==> src/rtl/decode_stage.sv <==
// ID/EX pipeline register: decodes one RISC-V instruction into an execute control bundle,
// with ready/valid on both sides, flush, and automatic load-use bubble insertion.
module decode_stage #(
  parameter int unsigned XLEN     = 32,
  parameter bit          ENABLE_M = 1'b0
) (
  input  logic            clk,
  input  logic            reset,
  input  logic            in_valid,
  output logic            in_ready,
  input  logic [31:0]     in_instr,
  input  logic [XLEN-1:0] in_pc,
  input  logic            flush,
  input  logic            ex_ready,
  output logic            out_valid,
  output logic [XLEN-1:0] out_pc,
  output logic [4:0]      out_rs1,
  output logic [4:0]      out_rs2,
  output logic [4:0]      out_rd,
  output logic [XLEN-1:0] out_imm,
  output logic [3:0]      out_alu_op,
  output logic            out_muldiv,
  output logic            out_reg_write,
  output logic            out_mem_read,
  output logic            out_mem_write,
  output logic            out_branch,
  output logic            out_jump,
  output logic            out_illegal,
  output logic [2:0]      out_mem_size,
  output logic            out_op_b_reg,
  output logic [1:0]      out_op_a_sel,
  output logic [1:0]      out_wb_sel
);

  typedef enum logic [6:0] {
    OPC_LOAD   = 7'b0000011,
    OPC_OP_IMM = 7'b0010011,
    OPC_AUIPC  = 7'b0010111,
    OPC_STORE  = 7'b0100011,
    OPC_OP     = 7'b0110011,
    OPC_LUI    = 7'b0110111,
    OPC_BRANCH = 7'b1100011,
    OPC_JALR   = 7'b1100111,
    OPC_JAL    = 7'b1101111
  } opcode_e;

  typedef enum logic [3:0] {
    ALU_ADD  = 4'd0,
    ALU_SUB  = 4'd1,
    ALU_XOR  = 4'd2,
    ALU_OR   = 4'd3,
    ALU_AND  = 4'd4,
    ALU_SLL  = 4'd5,
    ALU_SRL  = 4'd6,
    ALU_SRA  = 4'd7,
    ALU_SLT  = 4'd8,
    ALU_SLTU = 4'd9
  } alu_e;

  typedef enum logic [1:0] {
    OPA_RS1  = 2'b00,
    OPA_PC   = 2'b01,
    OPA_ZERO = 2'b10
  } opa_e;

  typedef enum logic [1:0] {
    WB_ALU  = 2'b00,
    WB_LOAD = 2'b01,
    WB_PC4  = 2'b10
  } wb_e;

  function automatic logic [XLEN-1:0] sext(input logic [31:0] v);
    logic [XLEN-1:0] r;
    r       = {XLEN{v[31]}};
    r[31:0] = v;
    return r;
  endfunction

  // alt selects SUB/SRA on funct3 000/101
  function automatic logic [3:0] alu_of_f3(input logic [2:0] f3, input logic alt);
    logic [3:0] r;
    case (f3)
      3'b000:  r = alt ? ALU_SUB : ALU_ADD;
      3'b001:  r = ALU_SLL;
      3'b010:  r = ALU_SLT;
      3'b011:  r = ALU_SLTU;
      3'b100:  r = ALU_XOR;
      3'b101:  r = alt ? ALU_SRA : ALU_SRL;
      3'b110:  r = ALU_OR;
      default: r = ALU_AND;
    endcase
    return r;
  endfunction

  logic [6:0] opcode;
  logic [2:0] funct3;
  logic [6:0] funct7;

  assign opcode = in_instr[6:0];
  assign funct3 = in_instr[14:12];
  assign funct7 = in_instr[31:25];

  logic [4:0]      rs1_d, rs2_d, rd_d;
  logic [XLEN-1:0] imm_d;
  logic [3:0]      alu_d;
  logic            muldiv_d, rw_d, mr_d, mw_d, br_d, jmp_d, ill_d, opb_d;
  logic [2:0]      msz_d;
  logic [1:0]      opa_d, wb_d;

  always_comb begin
    rs1_d    = '0;
    rs2_d    = '0;
    rd_d     = '0;
    imm_d    = '0;
    alu_d    = ALU_ADD;
    muldiv_d = 1'b0;
    rw_d     = 1'b0;
    mr_d     = 1'b0;
    mw_d     = 1'b0;
    br_d     = 1'b0;
    jmp_d    = 1'b0;
    ill_d    = 1'b0;
    opb_d    = 1'b0;
    msz_d    = '0;
    opa_d    = OPA_RS1;
    wb_d     = WB_ALU;
    case (opcode)
      OPC_OP: begin
        rs1_d = in_instr[19:15];
        rs2_d = in_instr[24:20];
        rd_d  = in_instr[11:7];
        opb_d = 1'b1;
        rw_d  = 1'b1;
        case (funct7)
          7'b0000000: alu_d = alu_of_f3(funct3, 1'b0);
          7'b0100000: begin
            if (funct3 == 3'b000 || funct3 == 3'b101) alu_d = alu_of_f3(funct3, 1'b1);
            else                                      ill_d = 1'b1;
          end
          7'b0000001: begin
            if (ENABLE_M) begin
              muldiv_d = 1'b1;
              alu_d    = {1'b0, funct3};
            end else begin
              ill_d = 1'b1;
            end
          end
          default: ill_d = 1'b1;
        endcase
      end
      OPC_OP_IMM: begin
        rs1_d = in_instr[19:15];
        rd_d  = in_instr[11:7];
        rw_d  = 1'b1;
        alu_d = alu_of_f3(funct3, 1'b0);
        imm_d = sext({{20{in_instr[31]}}, in_instr[31:20]});
        if (funct3 == 3'b001 || funct3 == 3'b101) begin
          // Shifts carry a zero-extended shamt; the bits above it must be a valid funct pattern.
          alu_d = alu_of_f3(funct3, in_instr[30]);
          imm_d = '0;
          if (XLEN == 64) begin
            imm_d[5:0] = in_instr[25:20];
            if (!(in_instr[31:26] == 6'b000000 ||
                  (funct3 == 3'b101 && in_instr[31:26] == 6'b010000))) ill_d = 1'b1;
          end else begin
            imm_d[4:0] = in_instr[24:20];
            if (!(funct7 == 7'b0000000 ||
                  (funct3 == 3'b101 && funct7 == 7'b0100000))) ill_d = 1'b1;
          end
        end
      end
      OPC_LOAD: begin
        rs1_d = in_instr[19:15];
        rd_d  = in_instr[11:7];
        imm_d = sext({{20{in_instr[31]}}, in_instr[31:20]});
        rw_d  = 1'b1;
        mr_d  = 1'b1;
        wb_d  = WB_LOAD;
        msz_d = funct3;
        case (funct3)
          3'b000, 3'b001, 3'b010, 3'b100, 3'b101: ill_d = 1'b0;
          3'b011, 3'b110:                         ill_d = (XLEN != 64);
          default:                                ill_d = 1'b1;
        endcase
      end
      OPC_STORE: begin
        rs1_d = in_instr[19:15];
        rs2_d = in_instr[24:20];
        imm_d = sext({{20{in_instr[31]}}, in_instr[31:25], in_instr[11:7]});
        mw_d  = 1'b1;
        msz_d = funct3;
        case (funct3)
          3'b000, 3'b001, 3'b010: ill_d = 1'b0;
          3'b011:                 ill_d = (XLEN != 64);
          default:                ill_d = 1'b1;
        endcase
      end
      OPC_BRANCH: begin
        rs1_d = in_instr[19:15];
        rs2_d = in_instr[24:20];
        imm_d = sext({{19{in_instr[31]}}, in_instr[31], in_instr[7],
                      in_instr[30:25], in_instr[11:8], 1'b0});
        br_d  = 1'b1;
        opa_d = OPA_PC;
        ill_d = (funct3 == 3'b010 || funct3 == 3'b011);
      end
      OPC_JAL: begin
        rd_d  = in_instr[11:7];
        imm_d = sext({{11{in_instr[31]}}, in_instr[31], in_instr[19:12],
                      in_instr[20], in_instr[30:21], 1'b0});
        jmp_d = 1'b1;
        rw_d  = 1'b1;
        opa_d = OPA_PC;
        wb_d  = WB_PC4;
      end
      OPC_JALR: begin
        rs1_d = in_instr[19:15];
        rd_d  = in_instr[11:7];
        imm_d = sext({{20{in_instr[31]}}, in_instr[31:20]});
        jmp_d = 1'b1;
        rw_d  = 1'b1;
        wb_d  = WB_PC4;
        ill_d = (funct3 != 3'b000);
      end
      OPC_LUI: begin
        rd_d  = in_instr[11:7];
        imm_d = sext({in_instr[31:12], 12'h000});
        rw_d  = 1'b1;
        opa_d = OPA_ZERO;
      end
      OPC_AUIPC: begin
        rd_d  = in_instr[11:7];
        imm_d = sext({in_instr[31:12], 12'h000});
        rw_d  = 1'b1;
        opa_d = OPA_PC;
      end
      default: ill_d = 1'b1;
    endcase
    if (ill_d) begin
      rw_d  = 1'b0;
      mr_d  = 1'b0;
      mw_d  = 1'b0;
      br_d  = 1'b0;
      jmp_d = 1'b0;
    end
  end

  logic            valid_q;
  logic [XLEN-1:0] pc_q, imm_q;
  logic [4:0]      rs1_q, rs2_q, rd_q;
  logic [3:0]      alu_q;
  logic            muldiv_q, rw_q, mr_q, mw_q, br_q, jmp_q, ill_q, opb_q;
  logic [2:0]      msz_q;
  logic [1:0]      opa_q, wb_q;
  logic            hazard;

  // Unused source fields decode to x0, so they can never match a nonzero load rd.
  assign hazard   = valid_q && mr_q && (rd_q != 5'd0) && ((rs1_d == rd_q) || (rs2_d == rd_q));
  assign in_ready = !reset && (flush || ((!valid_q || ex_ready) && !hazard));

  always_ff @(posedge clk or posedge reset) begin
    if (reset) begin
      valid_q  <= 1'b0;
      pc_q     <= '0;
      imm_q    <= '0;
      rs1_q    <= '0;
      rs2_q    <= '0;
      rd_q     <= '0;
      alu_q    <= '0;
      muldiv_q <= 1'b0;
      rw_q     <= 1'b0;
      mr_q     <= 1'b0;
      mw_q     <= 1'b0;
      br_q     <= 1'b0;
      jmp_q    <= 1'b0;
      ill_q    <= 1'b0;
      opb_q    <= 1'b0;
      msz_q    <= '0;
      opa_q    <= '0;
      wb_q     <= '0;
    end else if (flush) begin
      valid_q <= 1'b0;
    end else if (in_valid && in_ready) begin
      valid_q  <= 1'b1;
      pc_q     <= in_pc;
      imm_q    <= imm_d;
      rs1_q    <= rs1_d;
      rs2_q    <= rs2_d;
      rd_q     <= rd_d;
      alu_q    <= alu_d;
      muldiv_q <= muldiv_d;
      rw_q     <= rw_d;
      mr_q     <= mr_d;
      mw_q     <= mw_d;
      br_q     <= br_d;
      jmp_q    <= jmp_d;
      ill_q    <= ill_d;
      opb_q    <= opb_d;
      msz_q    <= msz_d;
      opa_q    <= opa_d;
      wb_q     <= wb_d;
    end else if (ex_ready) begin
      valid_q <= 1'b0;
    end
  end

  assign out_valid     = valid_q;
  assign out_pc        = pc_q;
  assign out_rs1       = rs1_q;
  assign out_rs2       = rs2_q;
  assign out_rd        = rd_q;
  assign out_imm       = imm_q;
  assign out_alu_op    = alu_q;
  assign out_muldiv    = muldiv_q;
  assign out_reg_write = rw_q;
  assign out_mem_read  = mr_q;
  assign out_mem_write = mw_q;
  assign out_branch    = br_q;
  assign out_jump      = jmp_q;
  assign out_illegal   = ill_q;
  assign out_mem_size  = msz_q;
  assign out_op_b_reg  = opb_q;
  assign out_op_a_sel  = opa_q;
  assign out_wb_sel    = wb_q;

endmodule

==> config.mk <==
export PLATFORM = ihp-sg13g2
export DESIGN_NAME = decode_stage
export DESIGN_NICKNAME = d
export VERILOG_FILES = /design/src/rtl/decode_stage.sv
export SDC_FILE = /design/constraint.sdc
export NUM_CORES = 1
export LEC_CHECK = 0
export BUFFER_PORTS_ARGS = -buffer_cell sg13g2_buf_2
export CAP_MARGIN = 20
export CORE_ASPECT_RATIO = 1.75
export CORE_UTILIZATION = 45
export DETAILED_ROUTE_END_ITERATION = 7
export PLACE_DENSITY = 0.8
export SYNTH_ARGS = -nofsm -noshare
export SYNTH_HDL_FRONTEND = slang
export SYNTH_SLANG_ARGS = --single-unit
==> constraint.sdc <==
create_clock -name clk -period 4.3 [get_ports clk]
set_input_delay 1.29 -clock clk [delete_from_list [all_inputs] [get_ports clk]]
set_output_delay 1.29 -clock clk [all_outputs]
set_load 0.005 [all_outputs]
# After elaboration in Yosys (flattened, before gate mapping)
# Cells that the tools add are included.
# W data, S select, Z words.
# op_classes
eq_ne	18
mux	38
bitwise	1
reduce_logical	34
# op_table
op	n
$pmux W32 S6	1
$pmux W4 S7	3
$mux W32	1
$eq A7 B6 Y1 const B	4
$eq A7 B7 Y1 const B	3
$mux W1	21
$pmux W4 S2	2
$mux W5	3
$eq A7 B5 Y1 const B	2
$reduce_or A3 Y1	4
$eq A5 B5 Y1	2
$eq A3 B3 Y1 const B	3
$mux W4	2
$pmux W2 S2	2
$reduce_or A2 Y1	4
$eq A7 B2 Y1 const B	1
$logic_and A1 B1 Y1	7
$logic_not A7 Y1	1
$logic_or A1 B1 Y1	7
$pmux W1 S7	1
$reduce_or A7 Y1	1
$eq A3 B2 Y1 const B	2
$reduce_bool A3 Y1	2
$reduce_or A6 Y1	1
9 further kinds	11
# word_totals
reg_bits	98
in_bits	69
out_inout_bits	100
elab_cells	108

# Logic depth before layout (Yosys ltp)
# Gate-level depths: netlist of run 1.
# logic_depth
depth_word	13
depth_mapped	12
ltp_nobuf	7

# Worst setup path before layout of run 1
# No wires, ideal clock.
# synth_path
path_type	input to output
startpoint	in reset
endpoint	out in_ready
arrival_ns	2.966
required_time_ns	3.010
slack_ns	0.044
cell_stages	3
n_path_buf	0
cell_sequence	inv_1 -> o21ai_1 -> nor2b_1
# synth_via
elab_chain_len	2
# synth_lines
element	line_no	source
start, declared	8	input logic reset,
$logic_not A1 Y1 (no line)	-	
$logic_and A1 B1 Y1	259	assign in_ready = !reset && (flush || ((!valid_q || ex_ready) && !hazard));
end, declared	10	output logic in_ready,
# No other way between the ends.

# Worst setup path after layout of run 1
# layout_path
startpoint	in in_instr[3]
endpoint	out in_ready
# layout_via
elab_chain_len	10
word_cells_on_any_way	18
classes_between	eq/ne (8); mux (2); reduce/logical (8)
# layout_lines
element	line_no	source
start, declared	11	input logic [31:0] in_instr,
$eq A7 B6 Y1, or another cell as far along	127	case (opcode)
$reduce_or A6 Y1 (no line) or $reduce_or A3 Y1 (tied branches)	-	
$mux W5	127	
$eq A5 B5 Y1	258	assign hazard = valid_q && mr_q && (rd_q != 5'd0) && ((rs1_d == rd_q) || (rs2_d == rd_q));
$logic_or A1 B1 Y1 (*)	258	
$logic_and A1 B1 Y1 (*)	258	
$logic_not A1 Y1 (*)	259	
$logic_and A1 B1 Y1 (*)	259	
$logic_or A1 B1 Y1 (*)	259	
$logic_and A1 B1 Y1 (*)	259	
# Every way passes the cells marked *; elsewhere a longest branch is shown, timed or not.

==> results of run 1 <==
kinds of logic (layout without fill, tap and decap cells):
kind of cell,Yosys count,count (layout),synth area share
buffers and inverters,74,283,0.0682
muxes,77,77,0.155
DFF,98,98,0.534
and+or+nand+nor,131,131,0.134
other,1,1,0.000807
AOI/OAI and AO/OA,82,82,0.104
xor gates and xnor gates,3,3,0.00484
worst reg2reg max path, stage by stage, from the launching register on:
cell and delay [ns]:
dfrbpq_1 0.28, xnor2_1 0.13, and3_1 0.14, o21ai_1 0.07, a221oi_1 0.19, a22oi_1 0.26, nand2b_2 0.14, buf_1 0.21
buf_2 0.16, buf_1 0.22, mux2_1 0.21
cell usage after synthesis, types with 5 or more instances:
cell / instances / area, µm²
dfrbpq_1: 98 / 4800
mux2_1: 77 / 1400
inv_1: 35 / 191
a22oi_1: 26 / 282
buf_1: 24 / 174
nand2_1: 22 / 160
a221oi_1: 21 / 305
o21ai_1: 21 / 191
and2_1: 20 / 181
nor2_1: 20 / 145
or2_1: 11 / 99.8
buf_4: 10 / 145
nor2b_1: 9 / 81.6
nand2b_1: 8 / 72.6
nand3_1: 8 / 72.6
nor4_1: 8 / 87.1
a21oi_1: 7 / 63.5
a21o_1: 6 / 76.2
nor3_1: 6 / 54.4
nand4_1: 5 / 54.4
per-layer routing:
metal | share of wire | track usage
Metal5 | 0.00042 | 0
Metal4 | 0.058 | 0.00567
Metal3 | 0.42 | 0.130
Metal2 | 0.52 | 0.246
layout by cell type (no fill, tap or decap), drive strengths merged, types with 7 or more instances in the layout:
master,count
nor4,9
mux2,77
a21oi,8
buf,234
nand3,8
inv,49
nor2b,9
a22oi,26
nor3,7
nand2b,9
nor2,20
a221oi,21
o21ai,21
nand2,22
dfrbpq,98
or2,11
and2,20
worst min path at each step:
stage                      from           to  slack (ns)  cells past startpoint
global placement    out_imm[17]  out_imm[17]        0.29                      2
global route        out_imm[30]  out_imm[30]        0.32                      2
detailed placement  out_imm[27]  out_imm[27]        0.29                      2
CTS                 out_imm[18]  out_imm[18]        0.30                      2
floorplan           out_imm[12]  out_imm[12]        0.28                      2
finish              out_imm[30]  out_imm[30]        0.30                      2
power groups by stage:
| stage | logic [W] | clock network [W] | registers (W) |
|---|---|---|---|
| 6_report | 0.000245 | 0.000841 | 0.00138 |
| 2_1_floorplan | 0.000114 | 0 | 0.00139 |
| 5_1_grt | 0.000268 | 0.000888 | 0.00139 |
| 4_1_cts | 0.000247 | 0.000854 | 0.00138 |
| 3_5_place_dp | 0.000245 | 0 | 0.00139 |
| 3_3_place_gp | 0.000239 | 0 | 0.00139 |
cell type report:
class,instances,area (µm²),area share
Clock inverter,14,76.2,0.00675
Sequential cell,98,4800,0.425
Tie cell,1,7.26,0.000643
Multi-Input combinational cell,293,3580,0.317
Clock buffer,17,749,0.0664
Timing Repair Buffer,217,1890,0.167
Inverter,35,191,0.0169
stage by stage:
| step | cells | total power [W] | utilization |
|---|---|---|---|
| floorplan | 466 | 0.00151 | - |
| global placement | 644 | 0.00163 | 0.530 |
| detailed placement | 644 | 0.00164 | 0.530 |
| CTS | 675 | 0.00249 | 0.572 |
| global route | 675 | 0.00255 | 0.572 |
| finish | 675 | 0.00247 | 0.572 |
==> results.cfg, run 1 <==
[run_status]
status = complete, but fails checks
violations = fanout limit

[critical_path]
rr_startpoint = out_rd[2]
crit_path_cell_trace = buf_2, or2_1, nor4_2, buf_1, o21ai_1, a221oi_1, a22oi_1, or2_1, nor2b_1, buf_2
rr_endpoint = out_pc[6]
cpLargestDelayFamily = simple AND/OR/NAND/NOR gates
cpPeakStageDelay_ns = 0.21
r2r_cells = 10
cpMaxStageDelayCell = nor4_2
worstSetupPathType = in2out
endpoint_kind = output pin
path_depth = 10
required_ns = 3.01
critical_path.startpoint = in_instr[3]
cp-endpoint = in_ready
cp-start-kind = input port
cp_num_buf_inv = 3
arrival_ns = 2.62
reg2reg_slack_ns = 2.17
cp_max_fo = 8

[clock_network]
cts_resized = 0
post-cts-setup-buffers = 0
cts_buffers = 17
cts-root-buf = buf_8
clkSinkCount = 98
htreeDepth = 4
worstSkewPairLatency_ns = 0.29
cts_hold_buf = 0
clk_path_buf_depth = 2
clk_pin_slew_worst_paths_ns = 0.03
tritoncts = built

[pwr]
p_sw_w = 0.000420
power.leakage_nw = 611
power_density_nw_per_um2 = 219
seqPwrFrac = 0.560
p_int_w = 0.00205
combinationalPowerShare = 0.099
clockPowerShare = 0.340
peakVddDrop_mv = 2.04
swShare = 0.170

[cells_and_area]
nNetsFinal = 732
fillCellCount = 1029
area_delta_synth_final_pct = 25.4
antenna_cells = 0
design_area_um2 = 11300
drive_above_1_share = 0.281

[timing]
worst_pin_slew_ns = 0.384
fmax_ghz = 0.256
finalClockSkew_ns = 0.00435
whs_ns = 0.301
fin_crit_ns = 3.91
slew_headroom = 0.847
post-route-period-util = 0.909
finalHoldViolations = 0
setup_slack_ns = 0.389
setup_viol = 0
rsz0062_at_grt = no
fin_tns_setup_ns = 0
drv_fanout = 1
maxSlewViolCount = 0

[synth]
avgSynthCellArea_um2 = 19.3
synth_nets = 535
ys_warn_count = 1
synth_cells = 466
ys.flop_type = dfrbpq_1
ys_seq_area_frac = 0.534
ys_ff_latch = 98
syn_area_um2 = 9000
synth.distinct_cells = 33

[global_route]
grt_max_degree = 17
grt_pass1_vias = 4246
grt_pass1_wl_um = 31700
antenna_found_initial = 0
grt_usage = 0.0922
grt_overflow = 0

[route]
wl_metal3_um = 8900
drc = 0
routedWlPerCell_um = 31.5
metal2_length_um = 11100
drt_first_pass_iters = 4
ant_nets = 0
viasPerCell = 6.39
wl_metal4_um = 1240
vias = 4316
drt-initial-drc-count = 381
wl_um = 21200

[die]
die_x_um = 142
pin_count = 169
nWellTaps = 0
rows = 49
core_um2 = 19700
initial_core_util = 0.456
die_area_um2 = 31500
die_y_um = 222

[min_path]
holdCritPathClass = reg2reg

[placement]
post-place-ws_ns = 0.417
hpwl_um = 17300
io_buffer_count = 167
routabilityCongestion = 0.565
dpl-instance-area_um2 = 10500

[run]
cap_violations = 0
Power figures use the tool's default switching activity.
==> run 2: changes to the inputs <==
- RECOVER_POWER: default -> 50
==> run 2 against run 1 <==
Compared with the run above: the flow still finishes with violations (fanout limit); global-route usage stayed put; setup slack worse by 0.0078 ns; sequential cell count did not move; worst hold slack lost 0.0013 ns; via count is essentially flat; register-to-register slack barely moved; critical path depth stayed put; design area decreased by 1.6%; clock power about the same; non-clock buffer count is the same; critical endpoint unchanged; largest power group unchanged; highest routed layer is now Metal4.
==> results.cfg, run 2 (synthesis results as in run 1) <==
[run_status]
status = complete, but fails checks
violations = fanout limit

[cells_and_area]
antenna_cells = 0
final_common_cell = buf_1
final_util = 0.563
fillCellCount = 1069
area_delta_synth_final_pct = 23.4
layout_common_cells = buf_1 (147), dfrbpq_1 (98), mux2_1 (77)
nNetsFinal = 732
drive_above_1_share = 0.135

[route]
wl_um = 21200
vias = 4312
ant_nets = 0
drt-initial-drc-count = 353
routedWlPerCell_um = 31.4
drc = 0
drt_first_pass_iters = 4
viasPerCell = 6.39

[clock_network]
clk_path_buf_depth = 2
cts-root-buf = buf_8
post-cts-setup-buffers = 0
cts_resized = 0
cts_buffers = 17
clk_pin_slew_worst_paths_ns = 0.03
cts_hold_buf = 0
htreeDepth = 4
tritoncts = built
worstSkewPairLatency_ns = 0.29
clkSinkCount = 98

[critical_path]
endpoint_kind = output pin
cp-start-kind = input port
required_ns = 3.01
cpMaxStageDelayCell = nor4_2
crit_path_cell_trace = buf_2, or2_1, nor4_2, buf_1, o21ai_1, a221oi_1, a22oi_1, or2_1, nor2b_1, buf_2
arrival_ns = 2.63
cpLargestDelayFamily = simple AND/OR/NAND/NOR gates
cpPeakStageDelay_ns = 0.22
cp_max_fo = 8
cp_num_buf_inv = 3
worstSetupPathType = in2out

[timing]
maxSlewViolCount = 0
drv_fanout = 1
rsz0062_at_grt = no
finalClockSkew_ns = 0.00493
worst_pin_slew_ns = 0.390
setup_viol = 0
slew_headroom = 0.845
fmax_ghz = 0.255
finalHoldViolations = 0
fin_crit_ns = 3.92
fin_tns_setup_ns = 0
setup_slack_ns = 0.382
post-route-period-util = 0.911

[die]
nWellTaps = 0
initial_core_util = 0.456
die_area_um2 = 31500
die_x_um = 142
die_y_um = 222
pin_count = 169
core_um2 = 19700
rows = 49

[global_route]
grt_overflow = 0
antenna_found_initial = 0
grt_pass1_vias = 4246
grt_pass1_wl_um = 31700
grt_usage = 0.0922
grt_max_degree = 17

[placement]
hpwl_um = 17300
post-place-ws_ns = 0.417
routabilityCongestion = 0.565
io_buffer_count = 167

[run]
cap_violations = 0

[min_path]
holdCritPathClass = reg2reg

[pwr]
power.leakage_nw = 611
power_density_nw_per_um2 = 220
peakVddDrop_mv = 2.03
## run 2: cell types whose count changed in the layout (fill, tap and decap cells not counted)
cell,previous run,this run
buf_1,48,147
buf_2,168,69
## run 2: where the power goes
part | switching, W | internal [W]
Combinational | 0.000112 | 0.000113
Sequential | 0.0000319 | 0.00135
Clock | 0.000274 | 0.000566
Total | 0.000417 | 0.00203
## run 2: stage by stage
stage          instances  hold WS (ns)  area (µm²)  total power, W
3_3_place_gp         644         0.288       10500         0.00163
4_1_cts              675         0.300       11300         0.00249
6_report             675         0.300       11100         0.00245
3_5_place_dp         644         0.291       10500         0.00164
5_1_grt              675         0.316       11100         0.00253
2_1_floorplan        466         0.283        9000         0.00151
## run 2: layout make-up
class / count / area, µm² / area share
clock buffers: 17 / 749 / 0.0675
clock inverters: 14 / 76.2 / 0.00686
inverters: 35 / 191 / 0.0171
multi-input cells: 293 / 3580 / 0.322
flip-flops and latches: 98 / 4800 / 0.432
tie cells: 1 / 7.26 / 0.000653
repair buffers: 217 / 1710 / 0.154
## run 2: path summary, 6_finish.rpt
check                                 start          end  slack, ns  depth (start not counted)
worst max register to register    out_rd[4]    out_pc[6]       2.16                         10
worst max-delay path            in_instr[3]     in_ready       0.38                         10
worst min-delay path            out_imm[22]  out_imm[22]       0.30                          2
worst min register to register  out_imm[22]  out_imm[22]       0.30                          2
min in group asynchronous             reset  out_imm[21]       1.35                          2
max in group asynchronous             reset  out_imm[13]       1.79                          7
## run 2: per-layer routing
metal,vias up,GRT usage,part of all wire,wire [µm]
Metal5,-,0,0,0
Metal4,0,0.00567,0.055,1170
Metal3,180,0.130,0.42,8930
Metal2,1998,0.246,0.52,11100
Metal1,2134,-,-,-
## run 2: worst min-delay path, delay by kind of cell (launching register included)
family	cells	cell delay, ns
buffers and inverters	1	0.03
DFF	1	0.17
AOI/OAI and AO/OA	1	0.06
==> run 3: changes to the inputs <==
- SLEW_MARGIN: default -> 20
- clock period: 4.3 -> 3.46 ns (I/O delays scaled with it)
==> run 3 against run 2 <==
Compared with the run above: critical endpoint unchanged; worst hold slack got worse by 0.0027 ns; largest cell class unchanged; the flow still finishes with violations (fanout limit); first-iteration DRC count fell by 4.8%; clock-buffer cell count unchanged; global-route usage is essentially flat; highest routed layer unchanged.
==> results.cfg, run 3 (synthesis results as in run 1) <==
[run_status]
status = complete, but fails checks
violations = fanout limit

[clock_network]
cts_resized = 0
cts-root-buf = buf_8
clk_pin_slew_worst_paths_ns = 0.03
clkSinkCount = 98
cts_buffers = 17
worstSkewPairLatency_ns = 0.30
htreeDepth = 4
clk_path_buf_depth = 2
post-cts-setup-buffers = 0
cts_hold_buf = 0
tritoncts = built

[timing]
drv_fanout = 1
setup_viol = 0
fin_crit_ns = 3.33
fmax_ghz = 0.300
worst_pin_slew_ns = 0.411
rsz0062_at_grt = no
finalClockSkew_ns = 0.00285
slew_headroom = 0.836
maxSlewViolCount = 0
fin_tns_setup_ns = 0
finalHoldViolations = 0
post-route-period-util = 0.962

[critical_path]
endpoint_kind = output pin
r2r_cells = 9
arrival_ns = 2.29
cpPeakStageDelay_ns = 0.28
rr_endpoint = out_rd[3]
cp-start-kind = input port
rr_startpoint = out_rd[4]
required_ns = 2.42
reg2reg_slack_ns = 1.43
crit_path_cell_trace = buf_2, or2_1, nor4_2, o21ai_1, a221oi_1, a22oi_1, or2_1, nor2b_1, buf_2
cp_max_fo = 8
worstSetupPathType = in2out
cpMaxStageDelayCell = nor4_2

[cells_and_area]
final_cells = 682
drive_above_1_share = 0.133
antenna_cells = 0
layout_common_cells = buf_1 (154), dfrbpq_1 (98), mux2_1 (77)
area_delta_synth_final_pct = 24.0
fillCellCount = 1087
nNetsFinal = 739
final_common_cell = buf_1

[die]
die_y_um = 222
die_x_um = 142
die_area_um2 = 31500
core_um2 = 19700
pin_count = 169
nWellTaps = 0
initial_core_util = 0.456
rows = 49

[pwr]
total_power_w = 0.00305
peakVddDrop_mv = 3.02
power_density_nw_per_um2 = 273
power.leakage_nw = 604

[route]
routedWlPerCell_um = 31.2
metal2_length_um = 11500
viasPerCell = 6.35
drt_first_pass_iters = 4
wl_metal4_um = 1090
wl_metal3_um = 8700
drt-initial-drc-count = 336
top_layer_used = Metal4
vias = 4333
wl_um = 21300
ant_nets = 0
drc = 0

[min_path]
holdPathEnd = out_imm[19]
holdCritPathClass = reg2reg
whs_path_depth = 2
min-delay-start = out_imm[19]

[run]
cap_violations = 0

[global_route]
antenna_found_initial = 0
grt_overflow = 0
grt_pass1_wl_um = 31700
grt_max_degree = 17
grt_usage = 0.0921
grt_pass1_vias = 4310

[placement]
io_buffer_count = 167
post-place-cells = 651
hpwl_um = 17700
routabilityCongestion = 0.559
run 3: cell count changes in the layout (fill, tap and decap cells not counted), sizes merged:
cell | before | now
buf | 234 | 241
run 3: report_power, final:
| part | switching [W] | internal (W) | total [W] |
|---|---|---|---|
| clock | 0.000343 | 0.000704 | 0.00105 |
| combinational | 0.000140 | 0.000141 | 0.000281 |
| sequential | 0.0000406 | 0.00168 | 0.00172 |
| total | 0.000524 | 0.00252 | 0.00305 |
run 3: how the worst max path moves through the flow:
stage,slack [ns],endpoint,start
after floorplan,0.34,in_ready,in_instr[2]
after global placement,0.22,in_ready,in_instr[3]
after detailed placement,0.14,in_ready,in_instr[3]
after CTS,0.14,in_ready,in_instr[3]
after global routing,0.005,in_ready,in_instr[3]
final,0.13,in_ready,in_instr[3]
run 3: stage by stage:
step	cell area, µm²	setup slack (ns)	utilization	hold WS (ns)
floorplan	9000	0.338	-	0.283
global placement	10500	0.218	0.532	0.287
detailed placement	10500	0.141	0.532	0.290
CTS	11300	0.136	0.574	0.299
global route	11200	0.00500	0.565	0.318
finish	11200	0.132	0.565	0.297
run 3: layout make-up:
class | count | area, µm² | share of cell area
flip-flops and latches | 98 | 4800 | 0.430
multi-input cells | 293 | 3580 | 0.321
repair buffers | 224 | 1750 | 0.157
clock buffers | 17 | 749 | 0.0672
inverters | 35 | 191 | 0.0171
clock inverters | 14 | 76.2 | 0.00683
tie cells | 1 | 7.26 | 0.000651
run 3: routing by layer:
layer / up-vias / global-route usage
Metal1: 2140 / -
Metal2: 2018 / 0.257
Metal4: 0 / 0.00145
Metal5: - / 0
Metal3: 175 / 0.125
run 3: critical path: cells and delay by family:
kind | cells | cell delay (ns)
simple gates | 4 | 0.68
buf+inv | 2 | 0.18
compound gates | 3 | 0.40
